## config.mk

```make
export PLATFORM = ihp-sg13g2
export DESIGN_NAME = uart_tx_peripheral
export DESIGN_NICKNAME = d
export VERILOG_FILES = /design/src/rtl/uart_tx_pkg.sv /design/src/rtl/uart_tx_fifo.sv /design/src/rtl/uart_tx_peripheral.sv
export SDC_FILE = /design/constraint.sdc
export NUM_CORES = 1
export LEC_CHECK = 0
export ABC_AREA = 1
export BUFFER_PORTS_ARGS = -buffer_cell sg13g2_buf_2
export CAP_MARGIN = 10
export CORE_UTILIZATION = 59
export CTS_BUF_LIST = sg13g2_buf_16
export DETAILED_ROUTE_END_ITERATION = 10
export MAX_ROUTING_LAYER = Metal4
export PLACE_DENSITY_LB_ADDON = 0.12
export SLEW_MARGIN = 15
export SYNTH_ARGS = -nofsm -noshare
export SYNTH_HDL_FRONTEND = slang
export SYNTH_SLANG_ARGS = --single-unit
```

## constraint.sdc

```tcl
create_clock -name clock -period 3.03 [get_ports clock]
set_clock_uncertainty 0.05 [all_clocks]
set_input_delay 0.4545 -clock clock [delete_from_list [all_inputs] [get_ports clock]]
set_output_delay 0.4545 -clock clock [all_outputs]
set_load 0.01 [all_outputs]
```

## src/rtl/uart_tx_pkg.sv

```systemverilog
// uart_tx_pkg: shared definitions for the memory-mapped UART transmitter.
//   - txState_e      : engine states (PARITY only exists with UART_TX_PARITY_EN)
//   - REG_*          : register word offsets (CPU address bits [3:2])
//   - STAT_*         : bit positions inside the STATUS word
//   - MIN_DIVIDER    : smallest clocks-per-bit the engine will use
//   - effDivider()   : clamps a programmed divider to MIN_DIVIDER
// Optional feature macro: UART_TX_PARITY_EN
package uart_tx_pkg;

  typedef enum logic [2:0] {
    IDLE,
    START,
    DATA,
`ifdef UART_TX_PARITY_EN
    PARITY,
`endif
    STOP
  } txState_e;

  localparam logic [1:0] REG_DATA    = 2'd0;
  localparam logic [1:0] REG_STATUS  = 2'd1;
  localparam logic [1:0] REG_DIVIDER = 2'd2;

  localparam int STAT_BUSY      = 0;
  localparam int STAT_FULL      = 1;
  localparam int STAT_EMPTY     = 2;
  localparam int STAT_OVERFLOW  = 3;
  localparam int STAT_COUNT_LSB = 8;
  localparam int STAT_COUNT_MSB = 16;

  localparam logic [15:0] MIN_DIVIDER = 16'd2;

  // A divider of 0 or 1 would make a bit period too short for the
  // down-counter to express, so such values behave as MIN_DIVIDER.
  function automatic logic [15:0] effDivider(input logic [15:0] raw);
    return (raw < MIN_DIVIDER) ? MIN_DIVIDER : raw;
  endfunction

endpackage

```

## src/rtl/uart_tx_fifo.sv

```systemverilog
// uart_tx_fifo: circular FIFO with pointers one bit wider than the address,
// so that full and empty are distinguishable. No bus knowledge.
// Ports:
//   clock, reset       : clock, asynchronous active-high reset
//   push_i, pushData_i : enqueue request and byte (ignored while full)
//   pop_i, popData_o   : dequeue request (ignored while empty), head byte
//   full_o, empty_o    : occupancy flags from current (pre-edge) state
//   count_o            : number of stored entries, 0..DEPTH
module uart_tx_fifo
  import uart_tx_pkg::*;
#(
  parameter int DEPTH = 16,
  parameter int WIDTH = 8
) (
  input  logic                       clock,
  input  logic                       reset,
  input  logic                       push_i,
  input  logic [WIDTH-1:0]           pushData_i,
  input  logic                       pop_i,
  output logic [WIDTH-1:0]           popData_o,
  output logic                       full_o,
  output logic                       empty_o,
  output logic [$clog2(DEPTH):0]     count_o
);

  localparam int AW = $clog2(DEPTH);

  logic [WIDTH-1:0] mem [DEPTH];
  logic [AW:0]      wrPtr_q, rdPtr_q;
  logic             pushOk, popOk;

  assign empty_o   = (wrPtr_q == rdPtr_q);
  assign full_o    = (wrPtr_q[AW] != rdPtr_q[AW]) && (wrPtr_q[AW-1:0] == rdPtr_q[AW-1:0]);
  assign count_o   = wrPtr_q - rdPtr_q;
  assign popData_o = mem[rdPtr_q[AW-1:0]];

  // Flags come from pre-edge state: a push on a full FIFO is dropped even
  // when a pop happens in the same cycle.
  assign pushOk = push_i && !full_o;
  assign popOk  = pop_i && !empty_o;

  // Pointers wrap naturally modulo 2*DEPTH.
  always_ff @(posedge clock or posedge reset) begin
    if (reset) begin
      wrPtr_q <= '0;
      rdPtr_q <= '0;
    end else begin
      if (pushOk) wrPtr_q <= wrPtr_q + 1'b1;
      if (popOk)  rdPtr_q <= rdPtr_q + 1'b1;
    end
  end

  // Storage carries no reset; only pointer-covered entries are ever read.
  always_ff @(posedge clock) begin
    if (pushOk) mem[wrPtr_q[AW-1:0]] <= pushData_i;
  end

endmodule

```

## src/rtl/uart_tx_peripheral.sv

```systemverilog
// uart_tx_peripheral: memory-mapped UART transmitter for the 0xff I/O region.
// Ports:
//   clock, reset        : clock, asynchronous active-high reset
//   cs, read, write     : chip select and bus strobes
//   address[1:0]        : word select (0 DATA, 1 STATUS, 2 DIVIDER, 3 unused)
//   data_in[31:0]       : write data; data_strobes[3:0] byte lanes
//   data_out[31:0]      : registered read data, held until the next read
//   tx                  : serial line, idle high
//   irq                 : high while the FIFO is empty and the engine idle
// Optional feature macro: UART_TX_PARITY_EN (DIVIDER bit16 enable, bit17 odd).
module uart_tx_peripheral
  import uart_tx_pkg::*;
#(
  parameter int FIFO_DEPTH      = 16,
  parameter int DEFAULT_DIVIDER = 434
) (
  input  logic        clock,
  input  logic        reset,
  input  logic        cs,
  input  logic        read,
  input  logic        write,
  input  logic [1:0]  address,
  input  logic [31:0] data_in,
  input  logic [3:0]  data_strobes,
  output logic [31:0] data_out,
  output logic        tx,
  output logic        irq
);

  localparam int CW = $clog2(FIFO_DEPTH) + 1;
`ifdef UART_TX_PARITY_EN
  localparam int DIVW = 18;
`else
  localparam int DIVW = 16;
`endif

  txState_e         state_q, state_d;
  logic [15:0]      bitCnt_q, bitCnt_d, reloadVal;
  logic [2:0]       bitIdx_q, bitIdx_d;
  logic [7:0]       shift_q, shift_d;
  logic [DIVW-1:0]  divider_q, divider_d;
  logic             overflow_q, overflow_d;
  logic [31:0]      dataOut_q, readData, statusWord;
  logic             tx_q, tx_d, irq_q;
  logic             parBit_q, parBit_d, parEn_q, parEn_d;

  logic             busWr, busRd, pushReq, statusRd, pop, tick;
  logic             fifoFull, fifoEmpty;
  logic [7:0]       fifoData;
  logic [CW-1:0]    fifoCount;
  logic             unusedBits;

  assign busWr    = cs && write;
  assign busRd    = cs && read;
  assign pushReq  = busWr && (address == REG_DATA) && data_strobes[0];
  assign statusRd = busRd && (address == REG_STATUS);

  uart_tx_fifo #(.DEPTH(FIFO_DEPTH), .WIDTH(8)) uFifo (
    .clock      (clock),
    .reset      (reset),
    .push_i     (pushReq),
    .pushData_i (data_in[7:0]),
    .pop_i      (pop),
    .popData_o  (fifoData),
    .full_o     (fifoFull),
    .empty_o    (fifoEmpty),
    .count_o    (fifoCount)
  );

  // Register-side next state: byte-lane divider writes and sticky overflow.
  // A dropped push wins over the clearing STATUS read.
  always_comb begin
    divider_d = divider_q;
    if (busWr && (address == REG_DIVIDER)) begin
      if (data_strobes[0]) divider_d[7:0]  = data_in[7:0];
      if (data_strobes[1]) divider_d[15:8] = data_in[15:8];
`ifdef UART_TX_PARITY_EN
      if (data_strobes[2]) divider_d[17:16] = data_in[17:16];
`endif
    end
    overflow_d = overflow_q;
    if (pushReq && fifoFull) overflow_d = 1'b1;
    else if (statusRd)       overflow_d = 1'b0;
  end

  // STATUS word and read mux, all from pre-edge state.
  always_comb begin
    statusWord                               = '0;
    statusWord[STAT_BUSY]                    = (state_q != IDLE);
    statusWord[STAT_FULL]                    = fifoFull;
    statusWord[STAT_EMPTY]                   = fifoEmpty;
    statusWord[STAT_OVERFLOW]                = overflow_q;
    statusWord[STAT_COUNT_MSB:STAT_COUNT_LSB] = 9'(fifoCount);
    case (address)
      REG_STATUS:  readData = statusWord;
      REG_DIVIDER: readData = 32'(divider_q);
      default:     readData = '0;
    endcase
  end

  // Engine next state. The bit counter runs from divider-1 down to 0 and the
  // engine advances on 0; tx is registered from the next state so it is
  // glitch-free and changes exactly at bit boundaries.
  always_comb begin
    state_d   = state_q;
    bitCnt_d  = bitCnt_q;
    bitIdx_d  = bitIdx_q;
    shift_d   = shift_q;
    parBit_d  = parBit_q;
    parEn_d   = parEn_q;
    pop       = 1'b0;
    reloadVal = effDivider(divider_q[15:0]) - 16'd1;
    tick      = (bitCnt_q == 16'd0);
    case (state_q)
      IDLE: begin
        if (!fifoEmpty) begin
          pop      = 1'b1;
          shift_d  = fifoData;
          bitCnt_d = reloadVal;
          state_d  = START;
`ifdef UART_TX_PARITY_EN
          parEn_d  = divider_q[16];
          parBit_d = (^fifoData) ^ divider_q[17];
`endif
        end
      end
      START: begin
        if (tick) begin
          state_d  = DATA;
          bitCnt_d = reloadVal;
          bitIdx_d = 3'd0;
        end else bitCnt_d = bitCnt_q - 16'd1;
      end
      DATA: begin
        if (tick) begin
          bitCnt_d = reloadVal;
          shift_d  = shift_q >> 1;
          bitIdx_d = bitIdx_q + 3'd1;
          if (bitIdx_q == 3'd7) begin
`ifdef UART_TX_PARITY_EN
            state_d = parEn_q ? PARITY : STOP;
`else
            state_d = STOP;
`endif
          end
        end else bitCnt_d = bitCnt_q - 16'd1;
      end
`ifdef UART_TX_PARITY_EN
      PARITY: begin
        if (tick) begin
          state_d  = STOP;
          bitCnt_d = reloadVal;
        end else bitCnt_d = bitCnt_q - 16'd1;
      end
`endif
      STOP: begin
        if (tick) state_d = IDLE;
        else      bitCnt_d = bitCnt_q - 16'd1;
      end
      default: state_d = IDLE;
    endcase
    case (state_d)
      START:   tx_d = 1'b0;
      DATA:    tx_d = shift_d[0];
`ifdef UART_TX_PARITY_EN
      PARITY:  tx_d = parBit_d;
`endif
      default: tx_d = 1'b1;
    endcase
  end

  // All state registers; reset abandons any frame in progress at once.
  always_ff @(posedge clock or posedge reset) begin
    if (reset) begin
      state_q    <= IDLE;
      bitCnt_q   <= '0;
      bitIdx_q   <= '0;
      shift_q    <= '0;
      parBit_q   <= 1'b0;
      parEn_q    <= 1'b0;
      divider_q  <= DIVW'(DEFAULT_DIVIDER);
      overflow_q <= 1'b0;
      dataOut_q  <= '0;
      tx_q       <= 1'b1;
      irq_q      <= 1'b1;
    end else begin
      state_q    <= state_d;
      bitCnt_q   <= bitCnt_d;
      bitIdx_q   <= bitIdx_d;
      shift_q    <= shift_d;
      parBit_q   <= parBit_d;
      parEn_q    <= parEn_d;
      divider_q  <= divider_d;
      overflow_q <= overflow_d;
      tx_q       <= tx_d;
      irq_q      <= fifoEmpty && (state_q == IDLE);
      if (busRd) dataOut_q <= readData;
    end
  end

  assign data_out = dataOut_q;
  assign tx       = tx_q;
  assign irq      = irq_q;

  // Parity state/bit are constant without the feature; upper lanes unused.
  assign unusedBits = ^{data_in[31:16], data_strobes[3:2], parBit_q, parEn_q};

endmodule
```

======== Word-level counts from Yosys, hierarchy flattened ========
Memories as Yosys holds them, arrays and structs flattened.
Index checks and enable logic that the tools add are counted.
W data, S select, Z words.
cells by class
  add/subtract/negate cells ............... 6
  $lt $le $gt $ge ......................... 1
  eq/ne operators ......................... 15
  muxes and demuxes ....................... 25
  reduce and logical (&&, ||, !) cells .... 27
operators with widths
  operator                 count
  $mux W16                 4
  $pmux W16 S3             1
  $pmux W16 S2             1
  $sub A16 B1 Y16 const B  2
  $mux W3                  7
  $logic_not A16 Y1        1
  $lt A16 B2 Y1 const B    1
  $mux W8                  2
  $pmux W8 S2              1
  $pmux W3 S4              1
  $logic_and A1 B1 Y1      11
  $add A5 B1 Y5 const B    2
  $eq A3 B2 Y1 const B     3
  $reduce_and A3 Y1        3
  $ne A2 B2 Y1 const B     4
  $eq A3 B1 Y1 const B     2
  $mux W1                  6
  $pmux W3 S2              1
  $reduce_bool A2 Y1       3
  $reduce_bool A3 Y1       2
  $eq A5 B5 Y1             1
  $sub A5 B5 Y5            1
  $eq A4 B4 Y1             1
  $reduce_and A2 Y1        2
  10 further kinds         11
word-level totals
  bits in registers ....................... 91
  memory bits (writable) .................. 128
  input bits .............................. 43
  output and inout port bits .............. 34
  memories ................................ 1
memories
  memory     words  bits a word  rd ports  clocked after memory_dff  write ports  line                text
  uFifo.mem  16     8            1         0                         1            uart_tx_fifo.sv:28  logic [WIDTH-1:0] mem [DEPTH];

======== Longest topological paths before layout ========
Gate-level depths: netlist of run 1.
  word-level depth ........................ 6
  gate-level depth with buffers ........... 15

======== Hierarchy ========
A second synthesis of run 1 with hierarchy kept.
second synthesis, totals
  cells, all modules ...................... 1249
  area total of the unflattened synthesis .. 18823.5 um^2
by module, submodules not included
  module              times used  cells an instance  area an instance (um^2)  seq. area each (um^2)
  uart_tx_fifo        1           815                12618.5                  6760.5
  uart_tx_peripheral  1           434                6204.9                   3135.3

======== Worst setup path before layout of run 1 ========
OpenSTA, ideal clock, no wires.
  path kind ............................... register -> register
  start point ............................. register bitCnt_q[0]
  end point ............................... register bitCnt_q[9]
  arrival time ............................ 1.752 ns
  data required time ...................... 2.861 ns
  setup slack ............................. 1.109 ns
  stages on the path, launching flop included .. 15
  period minus slack after synthesis ...... 1.921 ns
  path through ............................ dfrbpq_1 -> nor2_2 -> nand4_1 -> nor3_2 -> nand4_1 -> nor3_2 -> nand3_1 -> nor3_2 -> nand2b_2 -> nand2_2 -> buf_8 -> buf_8 -> nand3_1 -> nand2_1 -> nand2_1
on the way
  word-level cells in the longest chain between the ends .. 3
  elaborated cells on any way between the ends .. 7
ends and longest elaborated chain
  item                                                         line                                                  text
  from (decl)                                                  uart_tx_peripheral.sv:38                              logic [15:0] bitCnt_q, bitCnt_d, reloadVal;
  from (signal assigned)                                       uart_tx_peripheral.sv:188                             bitCnt_q <= bitCnt_d;
  $sub A16 B1 Y16 / $logic_not A16 Y1 (equally long branches)  -
  $mux W16 (tied with other cells)                             uart_tx_peripheral.sv:128, uart_tx_peripheral.sv:135
  $pmux W16 S3 / $reduce_and A3 Y1 (equally long branches)     -
Several ways; a longest one is shown, not always the timed one. The select of a mux whose other input is x is not followed.
A chain may end at the register's enable or synchronous reset.

======== Worst setup path after layout of run 1 ========
  start point ............................. register bitCnt_q[0]
  end point ............................... register bitCnt_q[11]
The elaborated chain is that of the path after synthesis.

==> impl_metrics.json, run 1 <==
{
  "grt_max_degree": 9,
  "rsz0062_at_grt": "no",
  "finalHoldViolations": 0,
  "cts_buffers": 31,
  "arrival_ns": 2.54,
  "synth_top_area_frac": 0.554,
  "setup_tns_ns": 0,
  "rows": 45,
  "vias_per_cell": 5.93,
  "timing.final.crit_period_ns": 2.49,
  "antenna_found_initial": 0,
  "initial_core_util": 0.605,
  "swShare": 0.177,
  "grt_pass1_wl_mm": 55.0,
  "crit_required_ns": 3.09,
  "netlist_area_sq_um": 17900,
  "grt-ovfl-total": 0,
  "pwr-share-seq": 0.589,
  "relSlewSlack": 0.847,
  "hold_buffers": 0,
  "grt_usage": 0.146,
  "drive_gt1_frac": 0.0686,
  "fillCellCount": 1398,
  "wl_per_cell_microns": 25.0,
  "die_w_microns": 209,
  "core_sq_um": 29600,
  "cts_tree": "built",
  "first_pass_iters": 5,
  "slew_viol_final": 0,
  "powerDensity_nw_per_um2": 343,
  "antennaDiodeCount": 0,
  "post-route-period-util": 0.820,
  "place_hpwl_mm": 26.8,
  "p_leak_uw": 0.657,
  "clk_pin_slew_ns": 0.03,
  "critPathKind": "reg2reg",
  "slowest_stage": "nand4_1",
  "power.switching_uw": 1270,
  "drv_fanout": 0,
  "drt_drc_violations_left": 0,
  "crit_path_cell_trace": "nor2_2, nand4_1, nor3_2, nand4_1, nor3_2, nand3_1, nor2_1, nand2b_1, nor2_2, nor2_1, buf_1, nand2_1, nand3_1, o21ai_1",
  "end_kind": "register",
  "dieArea_sq_um": 43700,
  "synth_area_leaders": "dfrbpq_1 (55%), nand2_1 (11%), o21ai_1 (9.4%), nand3_1 (4.0%), nand2b_1 (3.2%)",
  "cts_resized": 0,
  "postRouteAntennaNets": 0,
  "num_io_pins": 77,
  "tap_cells": 0,
  "metal3_usage": 0.158,
  "fin_ws_ns": 0.544,
  "multi_input_area_sq_um": 6890,
  "grt_pass1_vias": 8271,
  "ys_seq_elements": 202,
  "yosysWarnings": 1,
  "clk_path_buf_depth": 3,
  "cts_setup_buffers": 0,
  "clkLatencyLatePin_ns": 0.25,
  "die_h_microns": 209,
  "place.gp.congestion": 0.644,
  "comb_power_share": 0.075,
  "max-cap-violations": 0,
  "yosysSeqAreaShare": 0.554,
  "hold_path.class": "reg2reg",
  "grt_busiest_layer": "Metal2",
  "grt_use_metal4": 0.00140,
  "final_nets": 1442,
  "synth.avg_cell_area_sq_um": 15.5,
  "synth_area_leader_cell": "dfrbpq_1",
  "start_kind": "register",
  "numClockSinks": 202,
  "dp_slack_ns": 0.537,
  "drt_iter0_drc": 536,
  "slowest_delay_ns": 0.29,
  "syn_inst": 1155,
  "cts_max_level": 2,
  "synth_cell_types": 34,
  "root_buffer": "buf_16",
  "grt_use_metal2": 0.276,
  "port_buffers": 42,
  "vdd_drop_max_mv": 12.1,
  "critical_path_peak_fanout": 8,
  "clockPowerShare": 0.336,
  "vias": 8304,
  "finalSetupViolCount": 0,
  "routed_wl_mm": 35.0,
  "seq_area_sq_um": 9900,
  "syn_to_final_growth_pct": 17.3,
  "status": "complete, no violations",
  "worstMarginPinSlew_ns": 0.384,
  "r2r_slack_ns": 0.54,
  "power.internal_uw": 5920,
  "fmax_mhz": 402
}
-- through the flow --
| stage | cells | total power [uW] | area [sq um] | utilization | hold WS [ns] |
|---|---|---|---|---|---|
| after floorplan | 1297 | 4620 | 18900 | - | 0.215 |
| after global placement | 1366 | 4760 | 19400 | 0.657 | 0.225 |
| after detailed placement | 1366 | 4790 | 19400 | 0.657 | 0.229 |
| after CTS | 1400 | 7200 | 21000 | 0.710 | 0.236 |
| after global routing | 1400 | 7390 | 21000 | 0.710 | 0.248 |
| final | 1400 | 7190 | 21000 | 0.710 | 0.234 |
-- flip-flops by register name (all words and copies together), names as in the netlist --
signal and count:
overflow_q 1, bitCnt_q 16, uFifo.wrPtr_q 5, irq 1, data_out 16, bitIdx_q 3, tx 1, shift_q 8
divider_q 16, uFifo.mem 128, state_q 2, uFifo.rdPtr_q 5
-- cell usage in the layout (no fill, tap or decap), drive strengths merged --
cell type  instances
nand2            274
dfrbpq           202
o21ai            185
buf              181
tiehi            128
inv               82
nand3             79
nand2b            64
a21oi             61
nor2              41
a22oi             21
nor3              19
xnor2             18
tielo             16
nor2b              9
xor2               5
nand4              4
nor4               2
a21o               2
mux2               2
and2               2
a221oi             2
nand3b             1
-- final timing paths --
check,start,to,cells past startpoint
worst max-delay path,bitCnt_q[0],bitCnt_q[11],14
worst min-delay path,uFifo.mem[0][5],uFifo.mem[0][5],2
worst max register to register,bitCnt_q[0],bitCnt_q[11],14
worst min register to register,uFifo.mem[0][5],uFifo.mem[0][5],2
max in group asynchronous,reset,data_out[11],5
min in group asynchronous,reset,bitIdx_q[2],2
-- cell usage after synthesis --
library cell,n
a21o_1,2
a21oi_1,60
a21oi_2,1
a221oi_1,2
a22oi_1,21
and2_1,2
buf_1,73
buf_2,1
buf_4,1
buf_8,3
dfrbpq_1,202
inv_1,80
inv_2,1
inv_4,1
mux2_1,2
nand2_1,268
nand2_2,6
nand2b_1,63
nand2b_2,1
nand3_1,79
nand3b_1,1
nand4_1,4
nor2_1,37
nor2_2,4
nor2b_1,8
nor2b_2,1
nor3_1,16
nor3_2,3
nor4_1,2
o21ai_1,185
tiehi,1
tielo,1
xnor2_1,18
xor2_1,5
-- per-layer routing --
layer | vias to the layer above | wire length [microns]
Metal3 | 214 | 14700
Metal1 | 4307 | -
Metal2 | 3783 | 18900
Metal4 | 0 | 1350
Metal5 | - | 0
-- layout make-up --
cell class | count | area share
clock buffers | 34 | 0.0735
tie cells | 144 | 0.0498
multi-input cells | 791 | 0.329
repair buffers | 147 | 0.0547
flip-flops and latches | 202 | 0.472
inverters | 82 | 0.0216
-- critical path: cells and delay by family (launching register included) --
kind | cells | cell delay (ns)
compound gates | 1 | 0.05
buf+inv | 1 | 0.17
flops | 1 | 0.21
simple gates | 12 | 1.87
-- kinds of logic after synthesis --
logic type      share of synthesized area
compound gates                      0.141
xor+xnor                           0.0187
buf+inv                            0.0603
flops                               0.554
mux                               0.00203
other cells                      0.000812
simple gates                        0.224
-- power by group through the flow --
| stage | combinational (uW) | sequential, uW | clock, uW |
|---|---|---|---|
| detailed placement | 529 | 4260 | 0 |
| global placement | 509 | 4250 | 0 |
| finish | 541 | 4240 | 2420 |
| floorplan | 415 | 4200 | 0 |
| global route | 615 | 4260 | 2510 |
| CTS | 536 | 4240 | 2430 |
Note: power is estimated with default switching activity, not from simulation.
==> run 2: changes to the inputs <==
--- a/config.mk
+++ b/config.mk
@@ -8,7 +8,7 @@
 export ABC_AREA = 1
 export BUFFER_PORTS_ARGS = -buffer_cell sg13g2_buf_2
 export CAP_MARGIN = 10
-export CORE_UTILIZATION = 59
+export CORE_UTILIZATION = 54
 export CTS_BUF_LIST = sg13g2_buf_16
 export DETAILED_ROUTE_END_ITERATION = 10
 export MAX_ROUTING_LAYER = Metal4
==> constraint.sdc (replaced) <==
create_clock -name clock -period 2.1 [get_ports clock]
set_clock_uncertainty 0.05 [all_clocks]
set_input_delay 0.315 -clock clock [delete_from_list [all_inputs] [get_ports clock]]
set_output_delay 0.315 -clock clock [all_outputs]
set_load 0.01 [all_outputs]
==> run 2 against run 1 <==
  * Critical path depth stayed put
  * Final area is 2.1% higher
  * Critical path type unchanged
  * Highest routed layer unchanged
  * Worst hold slack worse by 0.063 ns
  * Count of clock-buffer cells in the layout did not move
  * Sequential power is 44% higher
  * Register-to-register slack got worse by 0.40 ns
  * Global-route usage shrank 0.40 points
==> impl_metrics.json, run 2 (same netlist as run 1, synthesis figures left out) <==
{
  "start_kind": "register",
  "final_cell_mix": "nand2_1 (267), dfrbpq_1 (201), o21ai_1 (185)",
  "dieArea_sq_um": 47100,
  "timing.final.crit_period_ns": 1.96,
  "core_sq_um": 32200,
  "clockPowerShare": 0.337,
  "drv_fanout": 0,
  "largest_register_ffs": 128,
  "path_buf_inv": 5,
  "vdd_drop_max_mv": 7.20,
  "max-cap-violations": 0,
  "slowest_stage": "nand2_1",
  "postRouteAntennaNets": 0,
  "pwr-share-seq": 0.586,
  "final_nets": 1483,
  "p_leak_uw": 0.792,
  "dp_cells": 1399,
  "num_io_pins": 77,
  "drive_gt1_frac": 0.0874,
  "r2r_start": "uFifo.wrPtr_q[2]",
  "slowest_delay_ns": 0.25,
  "die_w_microns": 217,
  "crit_required_ns": 2.16,
  "relSlewSlack": 0.877,
  "clk_pin_slew_ns": 0.03,
  "fin_ws_ns": 0.142,
  "fmax_mhz": 511,
  "final_common_cell": "nand2_1",
  "rsz0062_at_grt": "yes",
  "cp_top_family": "simple AND/OR/NAND/NOR gates",
  "powerDensity_nw_per_um2": 487,
  "grt_max_degree": 9,
  "status": "complete, no violations",
  "placed_area_sq_um": 19800,
  "fillCellCount": 1621,
  "metal2Wirelength_mm": 18.8,
  "cts_tree": "built",
  "comb_power_share": 0.077,
  "initial_core_util": 0.555,
  "routed_wl_mm": 36.6,
  "drt_iter0_drc": 476,
  "place_hpwl_mm": 27.9,
  "grt-ovfl-total": 0,
  "grt_usage": 0.142,
  "setup_tns_ns": 0,
  "finalSetupViolCount": 0,
  "root_buffer": "buf_16",
  "route.metal3.wl_mm": 16.1,
  "hold_buffers": 0,
  "die_h_microns": 217,
  "clk_path_buf_depth": 3,
  "critPathKind": "reg2reg",
  "drt_drc_violations_left": 0,
  "grt_pass1_wl_mm": 56.8,
  "power.switching_uw": 1870,
  "rows": 47,
  "min_path_cells": 2,
  "tap_cells": 0,
  "swShare": 0.179,
  "vias_per_cell": 5.85,
  "dp_slack_ns": 0.171,
  "port_buffers": 42,
  "numClockSinks": 202,
  "finalHoldViolations": 0,
  "end_kind": "register",
  "antenna_found_initial": 0,
  "rr_endpoint": "uFifo.mem[15][1]",
  "critical_path_peak_fanout": 8,
  "whs_endpoint": "divider_q[8]",
  "multi_input_area_sq_um": 6910,
  "place.gp.congestion": 0.616,
  "clkLatencyLatePin_ns": 0.25,
  "crit_path_cell_trace": "inv_1, nor2_1, nor2_1, inv_1, nor4_2, nand2_1, nand2_1, nor2b_1, inv_1, nor2_1, buf_1, nand2_1, buf_4, o21ai_1",
  "stdcell_count": 1441,
  "vias": 8433,
  "syn_to_final_growth_pct": 19.8,
  "worstMarginPinSlew_ns": 0.308,
  "arrival_ns": 2.02,
  "design_area_sq_um": 21400,
  "slew_viol_final": 0,
  "wl_per_cell_microns": 25.4,
  "reg2reg_depth": 14,
  "min_from": "data_in[8]",
  "grt_pass1_vias": 8537,
  "cts_buffers": 31,
  "wl_metal4_mm": 1.68,
  "antennaDiodeCount": 0,
  "cts_max_level": 2,
  "r2r_slack_ns": 0.14,
  "power.internal_uw": 8550,
  "post-route-period-util": 0.932,
  "seq_area_sq_um": 9900,
  "hold_path.class": "in2reg",
  "first_pass_iters": 4
}
==> run 2: changes by cell type in the layout (fill, tap and decap cells not counted), sizes merged <==
cell and delta:
buf +41
==> run 2: stage by stage <==
step | total power, uW | util | hold WS, ns
after floorplan | 6660 | - | 0.215
after global placement | 6880 | 0.614 | 0.225
after detailed placement | 6920 | 0.614 | 0.229
after CTS | 10400 | 0.662 | 0.140
after global routing | 10700 | 0.664 | 0.151
final | 10400 | 0.664 | 0.171
==> run 2: worst register-to-register path: cells and delay by family (launching register included) <==
kind            cells  stage delay, ns
simple gates        8            0.86
buf+inv             5            0.60
flops               1            0.23
compound gates      1            0.09
==> run 2: final cells by class <==
class	instances	area share
flip-flops and latches	202	0.462
clock buffers	34	0.0720
inverters	82	0.0213
repair buffers	188	0.0734
tie cells	144	0.0488
multi-input cells	791	0.322
==> run 2: worst max-delay path by stage <==
stage,slack [ns],start,endpoint,cells after the start
3_5_place_dp,0.17,bitCnt_q[0],bitCnt_q[2],14
4_1_cts,0.12,uFifo.rdPtr_q[0],uFifo.mem[1][1],14
5_1_grt,-0.07,uFifo.wrPtr_q[2],uFifo.mem[7][3],14
3_3_place_gp,0.19,address[0],uFifo.mem[4][3],11
6_report,0.14,uFifo.wrPtr_q[2],uFifo.mem[15][1],14
2_1_floorplan,0.18,bitCnt_q[0],bitCnt_q[9],14
==> run 2: timing repair <==
item | 4_1_cts | 5_1_grt
setup buffers | 0 | 8
gates resized for setup | 0 | 8
endpoints found under the setup margin | 0 | 74
==> run 2: power by group through the flow <==
| stage | combinational, uW | clock, uW | sequential (uW) |
|---|---|---|---|
| finish | 803 | 3510 | 6110 |
| global route | 912 | 3660 | 6150 |
| CTS | 788 | 3530 | 6100 |
| detailed placement | 771 | 0 | 6150 |
| global placement | 745 | 0 | 6130 |
| floorplan | 599 | 0 | 6070 |
==> run 2: metal layers <==
metal | part of all wire | global-route usage
Metal2 | 0.51 | 0.254
Metal5 | 0 | -
Metal3 | 0.44 | 0.163
Metal4 | 0.046 | 0.00363
==> run 3: changes to the inputs <==
--- a/config.mk
+++ b/config.mk
@@ -5,7 +5,6 @@
 export SDC_FILE = /design/constraint.sdc
 export NUM_CORES = 1
 export LEC_CHECK = 0
-export ABC_AREA = 1
 export BUFFER_PORTS_ARGS = -buffer_cell sg13g2_buf_2
 export CAP_MARGIN = 10
 export CORE_UTILIZATION = 54
@@ -13,6 +12,7 @@
 export DETAILED_ROUTE_END_ITERATION = 10
 export MAX_ROUTING_LAYER = Metal4
 export PLACE_DENSITY_LB_ADDON = 0.12
+export SETUP_SLACK_MARGIN = 0.3
 export SLEW_MARGIN = 15
 export SYNTH_ARGS = -nofsm -noshare
 export SYNTH_HDL_FRONTEND = slang
==> run 3 against run 2 <==
  * Fmax grew 16%
  * Synthesized cell count is 27% lower
  * Largest cell class unchanged
  * Clock power is essentially flat
  * Final cell count fell by 27%
  * Highest routed layer unchanged
  * Utilization down 3.0 points
  * Die area rose by 2.1%
  * First-iteration DRC count fell by 15%
==> impl_metrics.json, run 3 <==
{
  "synth_top_area_frac": 0.540,
  "design_area_sq_um": 21200,
  "multi_input_area_sq_um": 7420,
  "vdd_drop_max_mv": 6.85,
  "route.metal3.wl_mm": 14.1,
  "final_nets": 1092,
  "yosysWarnings": 1,
  "die_h_microns": 219,
  "wl_per_cell_microns": 32.4,
  "seq_area_sq_um": 9900,
  "status": "complete, no violations",
  "finalSetupViolCount": 0,
  "drv_fanout": 0,
  "cts_max_level": 2,
  "fillCellCount": 1562,
  "largest_register_ffs": 128,
  "die_w_microns": 219,
  "postRouteAntennaNets": 0,
  "synth.most_common_cell": "dfrbpq_1",
  "routed_wl_mm": 34.1,
  "grt_usage": 0.129,
  "max-cap-violations": 0,
  "metal2Wirelength_mm": 18.9,
  "wl_metal4_mm": 1.11,
  "ys_seq_elements": 202,
  "yosysSeqAreaShare": 0.540,
  "antennaDiodeCount": 0,
  "num_io_pins": 77,
  "netlist_area_sq_um": 18300,
  "port_buffers": 42,
  "rows": 48,
  "vias": 6956,
  "critical_path_peak_fanout": 8,
  "clk_path_buf_depth": 3,
  "place_hpwl_mm": 25.7,
  "core_sq_um": 33400,
  "powerDensity_nw_per_um2": 508,
  "worstMarginPinSlew_ns": 0.429,
  "final_common_cell": "dfrbpq_1",
  "clk_pin_slew_ns": 0.03,
  "place.gp.congestion": 0.567,
  "vias_per_cell": 6.62,
  "grt_pass1_wl_mm": 52.5,
  "crit_required_ns": 2.17,
  "p_leak_uw": 0.902,
  "end_kind": "register",
  "syn_inst": 839,
  "post-route-period-util": 0.801,
  "antenna_found_initial": 0,
  "cts_tree": "built",
  "rsz0062_at_grt": "no",
  "hold_path.class": "in2reg",
  "tap_cells": 0,
  "relSlewSlack": 0.829,
  "critPathKind": "reg2reg",
  "synth.avg_cell_area_sq_um": 21.8,
  "synth_cell_types": 41,
  "drt_drc_violations_left": 0,
  "cts_buffers": 31,
  "grt_pass1_vias": 7192,
  "slew_viol_final": 0,
  "grt_max_degree": 9,
  "fmax_mhz": 595,
  "syn_to_final_growth_pct": 15.6,
  "finalHoldViolations": 0,
  "synth_area_leader_cell": "dfrbpq_1",
  "placed_area_sq_um": 19600,
  "root_buffer": "buf_16",
  "final_cell_mix": "dfrbpq_1 (202), mux2_1 (142), tiehi (128)",
  "arrival_ns": 1.75,
  "hold_buffers": 0,
  "first_pass_iters": 4,
  "drt_iter0_drc": 406,
  "start_kind": "register",
  "grt-ovfl-total": 0,
  "drive_gt1_frac": 0.109,
  "synth_area_leaders": "dfrbpq_1 (54%), mux2_1 (14%), mux4_1 (8.3%), buf_1 (3.0%), o21ai_1 (2.3%)",
  "clkLatencyLatePin_ns": 0.25,
  "dieArea_sq_um": 48100,
  "timing.final.crit_period_ns": 1.68,
  "highest_layer": "Metal4",
  "synth_flop_cell": "dfrbpq_1",
  "numClockSinks": 202,
  "initial_core_util": 0.549,
  "yosys-top-cells-count": "dfrbpq_1 (202), mux2_1 (142), buf_1 (75)",
  "setup_tns_ns": 0
}
[run 3: changes by cell type in the layout (fill, tap and decap cells not counted), moves of 39 or more]
cell,delta
a21oi_1,-39
nand2b_1,-54
nand2_1,-216
o21ai_1,-138
inv_1,-56
mux2_1,+140
buf_1,-45
nand3_1,-54
mux4_1,+40
[run 3: where the power goes]
group          internal [uW]  switching, uW
Sequential              5890            283
Clock                   2350           1130
Combinational            548            545
[run 3: stage by stage]
step | cells | hold WS, ns | setup slack, ns | total power, uW | utilization
after global placement | 1011 | 0.229 | 0.119 | 7210 | 0.587
final | 1050 | 0.163 | 0.418 | 10800 | 0.635
after detailed placement | 1011 | 0.231 | 0.130 | 7270 | 0.587
after floorplan | 981 | 0.228 | 0.628 | 6980 | -
after global routing | 1050 | 0.135 | 0.321 | 11000 | 0.635
after CTS | 1046 | 0.137 | 0.298 | 10700 | 0.633
[run 3: logic make-up after synthesis]
group / Yosys count / synth area share
AO/OA/AOI/OAI: 111 / 0.0611
XOR/XNOR: 29 / 0.0230
buffers and inverters: 123 / 0.0545
flip-flops: 202 / 0.540
multiplexers: 182 / 0.224
other: 2 / 0.000792
AND/OR/NAND/NOR: 190 / 0.0967
[run 3: final cells by class]
cell class,instances,area share
inverter,25,0.00660
multi-input combinational,512,0.351
sequential,202,0.467
tie,144,0.0494
timing repair buffer,133,0.0533
clock buffer,34,0.0728
[run 3: critical path, cell delays in order (launching register included)]
cell and delay, ns:
dfrbpq_1 0.26, xnor2_1 0.17, and4_2 0.24, a21oi_2 0.12
and2_2 0.16, buf_1 0.11, nand3_1 0.08, buf_1 0.16
mux2_1 0.20
[run 3: final timing paths]
path | from | cells after the start | to | slack [ns]
hold reg to reg | data_out[4] | 2 | data_out[4] | 0.24
min in group asynchronous | reset | 2 | bitCnt_q[9] | 0.30
setup / recovery | uFifo.wrPtr_q[0] | 8 | uFifo.mem[5][1] | 0.42
setup reg to reg | uFifo.wrPtr_q[0] | 8 | uFifo.mem[5][1] | 0.42
max in group asynchronous | reset | 4 | data_out[4] | 1.15
hold / removal | data_in[8] | 2 | divider_q[8] | 0.16
[run 3: layer usage]
layer	GRT usage	up-vias
Metal1	-	3470
Metal3	0.136	191
Metal4	0.00339	0
Metal5	-	-
Metal2	0.246	3295
[run 3: repair_timing]
action | 4_1_cts | 5_1_grt
hold endpoints to repair | 0 | 0
setup buffers | 1 | 4
gates resized for setup | 2 | 6
pin swaps | 1 | 2
endpoints found under the setup margin | 13 | 109
cloned | 0 | 0
